[src/rtl/ccc_refclk_sync_ctrl.sv]
// ccc_refclk_sync_ctrl: drives REFCLK_SYNC_EN through assert/hold/release and waits for stable PLL lock
module ccc_refclk_sync_ctrl #(
  parameter logic [1:0] PLL_MASK = 2'b11,
  parameter int SYNC_HOLD_CYCLES = 16,
  parameter int LOCK_STABLE_CYCLES = 64,
  parameter int TIMEOUT_CYCLES = 4096,
  parameter int CNT_W = 16
) (
  input  logic       CLK,
  input  logic       RESET,
  input  logic       START,
  input  logic       PLL0_REFCLK_SYNC_EN,
  input  logic       PLL1_REFCLK_SYNC_EN,
  input  logic       PLL0_LOCK,
  input  logic       PLL1_LOCK,
  output logic       REFCLK_SYNC_EN,
  output logic       BUSY,
  output logic       DONE,
  output logic       ERROR,
  output logic [1:0] ERR_CODE
);
  localparam logic [2:0] IDLE = 3'd0, ASSERT = 3'd1, HOLD = 3'd2, RELEASE = 3'd3,
                         LOCKW = 3'd4, DONE_ST = 3'd5, ERR_ST = 3'd6;
  localparam logic [CNT_W-1:0] HOLD_LAST = CNT_W'(SYNC_HOLD_CYCLES - 1);
  localparam logic [CNT_W-1:0] STAB_LAST = CNT_W'(LOCK_STABLE_CYCLES - 1);
  localparam logic [CNT_W-1:0] TO_LAST = CNT_W'(TIMEOUT_CYCLES - 1);
  localparam logic [CNT_W-1:0] CNT_MAX = '1;
  logic [1:0] ech_s1, ech_s2, lck_s1, lck_s2;
  logic [2:0] state, state_n;
  logic [CNT_W-1:0] cnt, stab;
  logic ech_all, ech_none, lck_all, entering;
  logic [1:0] code_n;
  always_ff @(posedge CLK or posedge RESET)
    if (RESET) begin
      ech_s1 <= '0;
      ech_s2 <= '0;
      lck_s1 <= '0;
      lck_s2 <= '0;
    end else begin
      ech_s1 <= {PLL1_REFCLK_SYNC_EN, PLL0_REFCLK_SYNC_EN};
      ech_s2 <= ech_s1;
      lck_s1 <= {PLL1_LOCK, PLL0_LOCK};
      lck_s2 <= lck_s1;
    end
  // masked PLLs read as echo-ok and locked, so an empty mask passes every check
  assign ech_all  = &(ech_s2 | ~PLL_MASK);
  assign ech_none = ~|(ech_s2 & PLL_MASK);
  assign lck_all  = &(lck_s2 | ~PLL_MASK);
  always_comb begin
    state_n = state;
    case (state)
      IDLE, DONE_ST, ERR_ST: state_n = START ? ASSERT : state;
      ASSERT:  state_n = ech_all ? HOLD : (cnt == TO_LAST) ? ERR_ST : ASSERT;
      HOLD:    state_n = (cnt == HOLD_LAST) ? RELEASE : HOLD;
      RELEASE: state_n = ech_none ? LOCKW : (cnt == TO_LAST) ? ERR_ST : RELEASE;
      LOCKW:   state_n = (lck_all && stab == STAB_LAST) ? DONE_ST : (cnt == TO_LAST) ? ERR_ST : LOCKW;
      default: state_n = IDLE;
    endcase
  end
  assign entering = state_n != state;
  assign code_n = (state == ASSERT) ? 2'b01 : (state == RELEASE) ? 2'b10 : 2'b11;
  always_ff @(posedge CLK or posedge RESET)
    if (RESET) begin
      state <= IDLE;
      cnt <= '0;
      stab <= '0;
      REFCLK_SYNC_EN <= 1'b0;
      BUSY <= 1'b0;
      DONE <= 1'b0;
      ERROR <= 1'b0;
      ERR_CODE <= 2'b00;
    end else begin
      state <= state_n;
      cnt <= entering ? '0 : (cnt == CNT_MAX) ? cnt : cnt + 1'b1;
      stab <= (entering || !lck_all) ? '0 : (stab == CNT_MAX) ? stab : stab + 1'b1;
      REFCLK_SYNC_EN <= state_n inside {ASSERT, HOLD};
      BUSY <= state_n inside {ASSERT, HOLD, RELEASE, LOCKW};
      if (entering && state_n == ASSERT) begin
        DONE <= 1'b0;
        ERROR <= 1'b0;
        ERR_CODE <= 2'b00;
      end
      if (entering && state_n == DONE_ST) DONE <= 1'b1;
      if (entering && state_n == ERR_ST) begin
        ERROR <= 1'b1;
        ERR_CODE <= code_n;
      end
    end
endmodule

[config.mk]
export PLATFORM = ihp-sg13g2
export DESIGN_NAME = ccc_refclk_sync_ctrl
export DESIGN_NICKNAME = d
export VERILOG_FILES = /design/src/rtl/ccc_refclk_sync_ctrl.sv
export SDC_FILE = /design/constraint.sdc
export NUM_CORES = 1
export LEC_CHECK = 0
export ABC_AREA = 1
export CORE_MARGIN = 20
export CORE_UTILIZATION = 55
export DETAILED_ROUTE_END_ITERATION = 16
export DONT_BUFFER_PORTS = 1
export PLACE_DENSITY = 0.74
export RECOVER_POWER = 50
export SLEW_MARGIN = 20
export SYNTH_ARGS = -nofsm -noshare
export SYNTH_HDL_FRONTEND = slang
export SYNTH_SLANG_ARGS = --single-unit
[constraint.sdc]
create_clock -name CLK -period 2.1 [get_ports CLK]
set_input_delay 0.42 -clock CLK [delete_from_list [all_inputs] [get_ports CLK]]
set_output_delay 0.42 -clock CLK [all_outputs]
set_load 0.005 [all_outputs]
==> Word level (Yosys, flattened, before mapping) <==
Cells that the tools add are included.
{ "word_totals": {"ff_bits": 49, "latchBits": 0, "mem_bits_rw": 0, "mem_bits_ro": 0, "output_inout_bits": 6, "elab_cells": 69, "mem_count": 0} }
{ "op_classes": {"add_sub_neg": 2, "multipliers": 0, "div_mod_pow": 0, "magnitude_cmp": 0, "n_eq_ne": 20, "n_shift": 0, "muxes": 20, "bitwise": 0, "n_reduce_logical": 15} }
{ "op_table": {"columns": ["op", "count"], "rows": [
  ["$mux 16", 4],
  ["$add 16x1->16 const B", 2],
  ["$eq 16x16->1 const B", 2],
  ["$eq 3x3->1 const B", 6],
  ["$eq 16x12->1 const B", 1],
  ["$eq 16x4->1 const B", 1],
  ["$eq 16x6->1 const B", 1],
  ["$mux 3", 5],
  ["$pmux 3 s5", 1],
  ["$eq 3x2->1 const B", 4],
  ["$mux 2", 5],
  ["$eq 3x1->1 const B", 2],
  ["$reduce_bool 2->1", 3],
  ["$mux 1", 5],
  ["$logic_and 1x1->1", 4],
  ["$ne 2x2->1 const B", 2],
  ["$reduce_and 2->1", 2],
  ["$reduce_bool 4->1", 1],
  ["$logic_not 3->1", 1],
  ["$ne 3x3->1", 1],
  ["$reduce_or 3->1", 1],
  ["$reduce_or 2->1", 1],
  ["$logic_not 1->1", 1],
  ["$logic_or 1x1->1", 1]
]} }

==> Logic depth before layout (Yosys ltp) <==
Gate-level depths: netlist of the first run.
{ "logic_depth": {"word_depth": 8, "depth_mapped": 15, "depth_no_buf": 15} }

==> Least setup slack after synthesis of the first run <==
OpenSTA, ideal clock, no wires.
{ "synth_timing": {"kind": "input port to flip-flop", "from": "input START", "to": "register stab[14]", "setup_ns": 0.125, "arrival_ns": 1.154, "t_required_ns": 1.975, "setup_slack_ns": 0.820, "stages": 10, "cell_sequence": "nand2b_1 > nand2_1 > nand2_1 > nor2_1 > nand3_1 > nand2_1 > nand2_2 > nor2_2 > inv_4 > nor3_2"} }
{ "synth_between": {"elab_chain_cells": 5} }
{ "synth_lines": {"columns": ["item", "line", "source"], "rows": [
  ["start, declared", "11", "input logic START,"],
  ["$mux 3 *", "52", "IDLE, DONE_ST, ERR_ST: state_n = START ? ASSERT : state;"],
  ["$pmux 3 s5 *", "51", "case (state)"],
  ["$ne 3x3->1 *", "60", "assign entering = state_n != state;"],
  ["$logic_or 1x1->1 *", "75", "stab <= (entering || !lck_all) ? '0 : (stab == CNT_MAX) ? stab : stab + 1'b1;"],
  ["$ne 2x2->1 (no line) or $mux 16 (tied branches)", null, null],
  ["end signal, assigned", "75", null],
  ["end, declared", "30", "logic [CNT_W-1:0] cnt, stab;"]
]} }
Mark *: on every way between the ends. The rest lies on a longest branch, timed or not.
A chain may end at the register's enable or synchronous reset.

==> Worst setup path in the final report of the first run <==
{ "layout_timing": {"from": "register stab[1]", "to": "register stab[14]"} }
{ "layout_between": {"elab_chain_cells": 7} }
{ "layout_lines": {"columns": ["item", "line", "source"], "rows": [
  ["$eq 16x6->1 *", "56", "LOCKW: state_n = (lck_all && stab == STAB_LAST) ? DONE_ST : (cnt == TO_LAST) ? ERR_ST : LOCKW;"],
  ["$logic_and 1x1->1 *", "56", null],
  ["$mux 2 *", "56", null],
  ["$pmux 3 s5 *", "51", null],
  ["named net state_n[0]", "29", "logic [2:0] state, state_n;"],
  ["$ne 3x3->1 *", "60", null],
  ["$logic_or 1x1->1 *", "75", null],
  ["$ne 2x2->1 (no line) or $mux 16 (tied branches)", null, null]
]} }
The timed path passes the listed nets; every way through them passes the cells marked *. The select of a mux whose other input is x is not followed.

==> reports/metrics.yaml, run 1 <==
status: "finished, final reports clean"
syn-num-nets: 305
dr.pass1.iters: 4
dr_wl_metal4_um: 36
cts_buffers: 9
remaining_drc_errors: 0
ys_ff_latch: 49
synthSimpleGateAreaFrac: 0.344
drive_gt1_frac: 0.0738
grt_pass1_vias: 1840
place.detailed.hpwl_um: 4750
cp.required_ps: 2200
total_power_mw: 2.21
final_cells: 325
worstSetupPathType: "flip-flop to flip-flop"
tap_cells: 0
busiest_layer: "Metal2"
io_buffers: 0
antenna_found_initial: 0
finalMaxSlewViolations: 0
tns_ps: 0
wirelength_um: 5930
clk_pin_slew_ps: 50
synth_cell_types: 26
start_util: 0.572
ys_seq_area_frac: 0.541
synth_area_per_cell_um2: 14.9
syn_inst: 298
fp.coreArea_um2: 7760
fin_crit_sh: 0.779
synth_xor_area_frac: 0.00981
gr-usage-metal4: 0
root_buffer: "buf_4"
die_w_um: 130
numClockSinks: 49
synth_comb_area_leader: "simple AND/OR/NAND/NOR gates"
clkPwrFrac: 0.163
setup_viol: 0
period_minus_slack_ps: 1640
die_h_um: 130
tightest_slew_ps: 260
max_freq_ghz: 0.611
crit_path_max_fanout: 8
dieArea_um2: 16900
switchingPower_uw: 524
drv_fanout: 0
cts_tree: "built"
p_seq_frac: 0.640
rows: 23
dr.first_iter.drc_count: 104
critPathCaptureType: "flip-flop"
report.final.hold_viol_count: 0
rsz0062_at_grt: "false"
leakage_nw: 210
skew_ps: 4.73
metal2_length_um: 3370
gp_congestion: 0.477
cts_resized: 0
htree_levels: 3
antenna_cells: 0
arrival_ps: 1740
vias: 1820
pre_cts_ws_ps: 453
metal3_length_um: 2520
power.density_nw_per_um2: 473
ir_worst_vdd_mv: 2.72
slew-limit-headroom: 0.896
grt_util_all_layers: 0.0513
synth_mux_area_frac: 0
nets: 327
grt_use_metal2: 0.133
hold_class: "flip-flop to flip-flop"
drt-wirelength-per-cell_um: 18.2
detail-route-antenna-nets: 0
maxCapViolCount: 0
clockBufferDepth: 2
p_sw_frac: 0.237
yosysWarnings: 1
final_common_cell: "nand2_1"
grt.overflow.total: 0
final_util: 0.604
grt_pass1_wl_um: 10200
area_growth_pct: 5.56
setup_ws_ps: 464
p_int_mw: 1.69
synth_area_um2: 4440
placed_cells: 309
p_comb_frac: 0.197
cts_setup_buffers: 0
grtUsagemetal3: 0.0795
worstSkewPairLatency_ps: 230
startpoint_type: "flip-flop"
via_per_inst: 5.60
layout_common_cells: "nand2_1, dfrbpq_1, inv_1"
hold_buffers: 0
synth_compound_area_frac: 0.0515
grt_max_degree: 9
ios: 13
## registers in the layout (all words and copies together) (netlist names), 2 cells and up
| name | flops |
|---|---|
| cnt | 16 |
| stab | 16 |
| state | 3 |
| ERR_CODE | 2 |
| ech_s1 | 2 |
| ech_s2 | 2 |
| lck_s1 | 2 |
| lck_s2 | 2 |
## worst max-delay path, cell delays in order (launching register included)
cell and delay (ps):
dfrbpq_1 210, nand2_1 100, nor3_2 130, nand3_1 140, nor2b_1 130, nor2_1 70
nand2_1 60, nand2_1 60, nand2_1 50, nand2_2 110, nor2_2 120, buf_1 180
inv_4 80, nor3_2 80
## routing by layer
| metal | share of wire | up-vias |
|---|---|---|
| Metal1 | - | 1034 |
| Metal4 | 0.0061 | 0 |
| Metal5 | 0 | - |
| Metal2 | 0.57 | 770 |
| Metal3 | 0.43 | 16 |
## path summary, 6_finish.rpt
path / start / endpoint / slack, ps / depth (start not counted)
max in group asynchronous: RESET / state[2] / 1240 / 3
hold / removal: lck_s1[1] / lck_s2[1] / 200 / 0
setup / recovery: stab[1] / stab[14] / 460 / 13
hold reg to reg: lck_s1[1] / lck_s2[1] / 200 / 0
setup reg to reg: stab[1] / stab[14] / 460 / 13
min in group asynchronous: RESET / ech_s1[1] / 360 / 1
## power groups by stage
stage          Sequential [mW]  Combinational (mW)  Clock [mW]
3_5_place_dp              1.44               0.434           0
2_1_floorplan             1.42               0.346           0
4_1_cts                   1.42               0.438       0.377
6_report                  1.42               0.437       0.361
3_3_place_gp              1.43               0.431           0
5_1_grt                   1.42               0.499       0.411
## layout make-up
type                       instances  area (um2)
fill                             414        3080
sequential                        49        2400
multi-input combinational        207        1800
inverter                          40         225
clock buffer                       9         131
timing repair buffer              13        94.3
clock inverter                     7        38.1
## Yosys cell counts (all sizes together)
| library cell | instances | area [um2] |
|---|---|---|
| and2 | 3 | 27.2 |
| nor3 | 18 | 207 |
| a21o | 1 | 12.7 |
| nand2 | 70 | 523 |
| inv | 40 | 225 |
| and3 | 6 | 76.2 |
| xnor2 | 3 | 43.5 |
| nor2 | 44 | 330 |
| nand4 | 3 | 32.7 |
| nor2b | 7 | 63.5 |
| buf | 2 | 16.3 |
| nand3 | 19 | 172 |
| dfrbpq | 49 | 2400 |
| or2 | 1 | 9.07 |
| a21oi | 18 | 163 |
| o21ai | 3 | 27.2 |
| nand3b | 1 | 12.7 |
| a22oi | 1 | 10.8 |
| nand2b | 8 | 72.6 |
| a221oi | 1 | 14.5 |
## cells by family (layout without fill, tap and decap cells)
kind of cell	count (synthesis)	in the layout
compound gates	24	24
xor+xnor	3	3
buf+inv	42	69
flops	49	49
simple gates	180	180
## through the flow
step,hold slack (ps),cell area (um2)
4_1_cts,199,4690
5_1_grt,187,4690
2_1_floorplan,184,4440
3_5_place_dp,185,4520
6_report,197,4690
3_3_place_gp,184,4520
(Power assumes the default switching activity.)
==> inputs of run 2 (changes only) <==
--- a/config.mk
+++ b/config.mk
@@ -10,7 +10,7 @@
 export CORE_UTILIZATION = 55
 export DETAILED_ROUTE_END_ITERATION = 16
 export DONT_BUFFER_PORTS = 1
-export PLACE_DENSITY = 0.74
+export PLACE_DENSITY = 0.77
 export RECOVER_POWER = 50
 export SLEW_MARGIN = 20
 export SYNTH_ARGS = -nofsm -noshare
==> constraint.sdc (replaced) <==
create_clock -name CLK -period 1.32 [get_ports CLK]
set_input_delay 0.264 -clock CLK [delete_from_list [all_inputs] [get_ports CLK]]
set_output_delay 0.264 -clock CLK [all_outputs]
set_load 0.005 [all_outputs]
==> run 2 against run 1 <==
The run now ends with setup timing unresolved. Core utilization is 17 points higher. Via count up 32%. Clock skew grew 6.8 ps. Combinational power rose to 4.2 times the previous value. Non-clock buffer count rose by 103. Count of clock-buffer cells in the layout is the same. Routed wire length rose by 50%. Cell count increased by 32%. Global-route usage increased by 1.8 points. Critical endpoint is now cnt[12]. Largest power group unchanged.
==> reports/metrics.yaml, run 2 (synthesis gave the netlist of run 1 again) <==
period_minus_slack_ps: 1470
via_per_inst: 5.60
antenna_found_initial: 0
drv_fanout: 0
die_w_um: 130
tap_cells: 0
fp.coreArea_um2: 7760
layout_common_cells: "buf_1, dfrbpq_1, inv_1"
cts_buffers: 9
cts_tree: "built"
wirelength_um: 8920
drt-wirelength-per-cell_um: 20.8
nets: 430
crit_chain: "nand2_2 -> nor2_2 -> nand2_2 -> nor3_2 -> buf_2 -> nand2_2 -> nand2_2 -> nand3_1 -> nand2_2 -> nand2_2 -> buf_8 -> buf_8 -> buf_16 -> nor3_2"
final_cell_area_um2: 6010
leakage_nw: 153
rsz0062_at_grt: "true"
power.density_nw_per_um2: 782
clockBufferDepth: 2
gp_congestion: 0.470
worstSkewPairLatency_ps: 240
antenna_cells: 0
skew_ps: 11.5
max_freq_ghz: 0.678
whs_path_depth: 0
critPathCaptureType: "flip-flop"
ios: 13
io_buffers: 0
hold_path_end: "lck_s1[1]"
crit_top_cell: "nand2_2"
drive_gt1_frac: 0.318
setup_ws_ps: -154
hold_class: "input pin to flip-flop"
maxCapViolCount: 0
final_common_cell: "buf_1"
r2r_start: "cnt[2]"
dr.pass1.iters: 4
ff2ff_path_depth: 14
startpoint_type: "flip-flop"
htree_levels: 3
report.final.hold_viol_count: 0
numClockSinks: 49
dieArea_um2: 16900
final_util: 0.775
root_buffer: "buf_4"
rows: 23
ir_worst_vdd_mv: 12.4
grt_pass1_vias: 2215
tightest_slew_ps: 228
slowest_delay_ps: 200
r2r_slack_ps: -150
place.detailed.hpwl_um: 5480
detail-route-antenna-nets: 0
grt.overflow.total: 0
status: "finished with violations"
finalMaxSlewViolations: 0
hold_start: "PLL1_LOCK"
grt_max_degree: 9
setup_viol: 38
largestRegisters: "cnt x16, stab x16, state x3"
slew-limit-headroom: 0.909
fin_crit_sh: 1.12
worst_path_max_delay_cell: "dfrbpq_2"
dr.first_iter.drc_count: 172
vias: 2397
nFillCells: 313
clk_pin_slew_ps: 50
die_h_um: 130
grt_pass1_wl_um: 13300
failed_checks: "setup timing"
cp.required_ps: 1430
r2r-end: "cnt[12]"
worstSetupPathType: "flip-flop to flip-flop"
area_growth_pct: 35.5
start_util: 0.572
grt_util_all_layers: 0.0695
crit_path_max_fanout: 6
post_dp_cell_area_um2: 5070
remaining_drc_errors: 0
arrival_ps: 1580
run 2: cell count changes in the layout (fill, tap and decap cells not counted), sizes merged:
| cell | before | now |
|---|---|---|
| buf | 22 | 125 |
run 2: critical path, delay by kind of cell, from the launching register on:
| family | cells | cell delay, ps |
|---|---|---|
| buffers and inverters | 4 | 390 |
| AND/OR/NAND/NOR | 10 | 760 |
| flip-flops | 1 | 200 |
run 2: final cells by class:
class | count | area, um2 | area share
timing repair buffer | 116 | 1040 | 0.173
clock buffer | 9 | 131 | 0.0217
sequential | 49 | 2420 | 0.402
multi-input combinational | 207 | 2130 | 0.354
clock inverter | 7 | 38.1 | 0.00633
inverter | 40 | 258 | 0.0428
run 2: report_power, final:
part	total (mW)	internal, mW	switching, mW
Combinational	1.84	0.973	0.865
Clock	0.605	0.267	0.337
Sequential	2.26	2.20	0.0613
Total	4.70	3.44	1.26
run 2: metrics by stage:
stage	setup WS [ps]	power [mW]	instances	hold slack (ps)	TNS [ps]
after floorplan	54.6	2.81	298	184	0
after detailed placement	-133	3.26	377	185	-2740
after global placement	-46.8	3.23	377	184	-367
after global routing	-260	4.92	428	18.3	-7990
final	-154	4.70	428	52.6	-4010
after CTS	-54.8	4.22	421	40.5	-567
run 2: layer usage:
| metal | vias to the layer above | global-route usage | wire length [um] |
|---|---|---|---|
| Metal1 | 1238 | - | - |
| Metal2 | 1058 | 0.197 | 5330 |
| Metal3 | 101 | 0.0945 | 3090 |
| Metal4 | 0 | 0 | 498 |
| Metal5 | - | 0 | 0 |
run 2: worst max path at each step:
stage	from	to
floorplan	cnt[1]	stab[14]
global placement	stab[2]	cnt[6]
detailed placement	stab[3]	cnt[6]
CTS	stab[1]	stab[6]
global route	cnt[2]	cnt[12]
finish	cnt[2]	cnt[12]
run 2: repair_timing:
action	CTS	global route
setup buffers	31	9
setup endpoints to repair	35	38
hold endpoints to repair	0	0
gates resized for setup	61	48
hold buffers	0	0
pin swaps	22	27
==> inputs of run 3 (changes only) <==
--- a/config.mk
+++ b/config.mk
@@ -10,6 +10,8 @@
 export CORE_UTILIZATION = 55
 export DETAILED_ROUTE_END_ITERATION = 16
 export DONT_BUFFER_PORTS = 1
+export HOLD_SLACK_MARGIN = 0.15
+export MAX_ROUTING_LAYER = Metal4
 export PLACE_DENSITY = 0.77
 export RECOVER_POWER = 50
 export SLEW_MARGIN = 20
==> run 3 against run 2 <==
The run still ends with setup timing unresolved. Worst hold slack gained 150 ps. Fmax shrank 1.0%. Routed wire length grew 17%. Total power shrank 0.34%. Critical path type unchanged.
==> reports/metrics.yaml, run 3 (synthesis gave the netlist of run 1 again) <==
leakage_nw: 151
setup_ws_ps: -169
cts_tree: "built"
power.density_nw_per_um2: 769
startpoint_type: "flip-flop"
pre_cts_ws_ps: -133
r2r_slack_ps: -170
finalMaxSlewViolations: 0
detail-route-antenna-nets: 0
setup_viol: 38
worstSetupPathType: "flip-flop to flip-flop"
slowest_delay_ps: 200
ff2ff_path_depth: 14
report.final.hold_viol_count: 0
metal3_length_um: 3410
tap_cells: 0
remaining_drc_errors: 0
worstSkewPairLatency_ps: 240
dr.pass1.iters: 4
rsz0062_at_grt: "true"
arrival_ps: 1600
numClockSinks: 49
rows: 23
wirelength_um: 10500
maxCapViolCount: 0
dr_wl_metal4_um: 859
r2r_start: "stab[7]"
worst_path_max_delay_cell: "dfrbpq_2"
hold_class: "flip-flop to flip-flop"
final_util: 0.785
hold_start: "ech_s1[0]"
crit_path_max_fanout: 6
io_buffers: 0
antenna_cells: 0
crit_top_cell: "nand2_2"
period_minus_slack_ps: 1490
area_growth_pct: 37.3
max_freq_ghz: 0.671
r2r-end: "stab[3]"
ios: 13
place.detailed.hpwl_um: 5480
tns_ps: -4450
antenna_found_initial: 0
final_common_cell: "buf_1"
dr.first_iter.drc_count: 169
post_dp_cell_area_um2: 5070
root_buffer: "buf_4"
gp_congestion: 0.579
start_util: 0.572
die_w_um: 130
tightest_slew_ps: 234
status: "finished with violations"
nets: 434
drive_gt1_frac: 0.343
crit_chain: "nor2_1 -> nand2_2 -> nor2_2 -> nand3_1 -> buf_1 -> nand2_2 -> nand2_2 -> nand2_2 -> nor2b_2 -> nand2_2 -> nor2_2 -> buf_8 -> nand2_2 -> a21oi_2"
fp.coreArea_um2: 7760
critPathCaptureType: "flip-flop"
grt_pass1_wl_um: 14300
via_per_inst: 5.93
clockBufferDepth: 2
whs_path_depth: 0
htree_levels: 3
fin_crit_sh: 1.13
drt-wirelength-per-cell_um: 24.2
dieArea_um2: 16900
grt_pass1_vias: 2283
metal2_length_um: 6200
grt.overflow.total: 0
largestRegisters: "cnt x16, stab x16, state x3"
ir_worst_vdd_mv: 13.1
skew_ps: 14.6
grt_max_degree: 9
grt_util_all_layers: 0.105
layout_common_cells: "buf_1, nand2_2, inv_1"
cts_buffers: 9
die_h_um: 130
failed_checks: "setup timing"
slew-limit-headroom: 0.907
drv_fanout: 0
hold_path_end: "ech_s2[0]"
clk_pin_slew_ps: 50
vias: 2561
final_cell_area_um2: 6090
cp.required_ps: 1430
run 3: report_power, final:
part | switching [mW] | internal (mW)
combinational | 0.909 | 0.880
clock | 0.357 | 0.268
sequential | 0.0708 | 2.20
total | 1.34 | 3.35
run 3: final cells by class:
class | count | area (um2)
Fill cell | 301 | 1670
Multi-Input combinational cell | 207 | 2160
Sequential cell | 49 | 2430
Clock buffer | 9 | 131
Clock inverter | 7 | 38.1
Timing Repair Buffer | 120 | 1080
Inverter | 40 | 263
run 3: worst max path at each step:
| stage | cells past startpoint | endpoint | start |
|---|---|---|---|
| after global routing | 14 | ERR_CODE[0] | state[0] |
| after floorplan | 12 | stab[14] | cnt[1] |
| final | 14 | stab[3] | stab[7] |
| after detailed placement | 13 | cnt[6] | stab[3] |
| after CTS | 12 | stab[6] | stab[1] |
| after global placement | 13 | cnt[6] | stab[2] |
run 3: what timing repair did:
action                     4_1_cts  5_1_grt
setup endpoints to repair       35       38
pin swaps                       22       30
gates resized for setup         61       62
hold buffers                     4        0
hold endpoints to repair         4        0
setup buffers                   31       10
run 3: critical path: cells and delay by family, from the launching register on:
family | cells | cell delay (ps)
AO/OA/AOI/OAI | 1 | 60
buffers and inverters | 2 | 240
flip-flops | 1 | 200
AND/OR/NAND/NOR | 11 | 860
run 3: metal layers:
| metal | global-route usage | part of all wire | vias to the layer above |
|---|---|---|---|
| Metal1 | - | - | 1252 |
| Metal4 | 0 | 0.082 | 0 |
| Metal5 | - | 0 | - |
| Metal3 | 0.0920 | 0.33 | 124 |
| Metal2 | 0.226 | 0.59 | 1185 |
run 3: stage by stage:
stage,power [mW],std cells,hold WS (ps)
2_1_floorplan,2.81,298,184
3_3_place_gp,3.23,377,184
3_5_place_dp,3.26,377,185
4_1_cts,4.23,425,198
5_1_grt,4.88,432,208
6_report,4.69,432,201
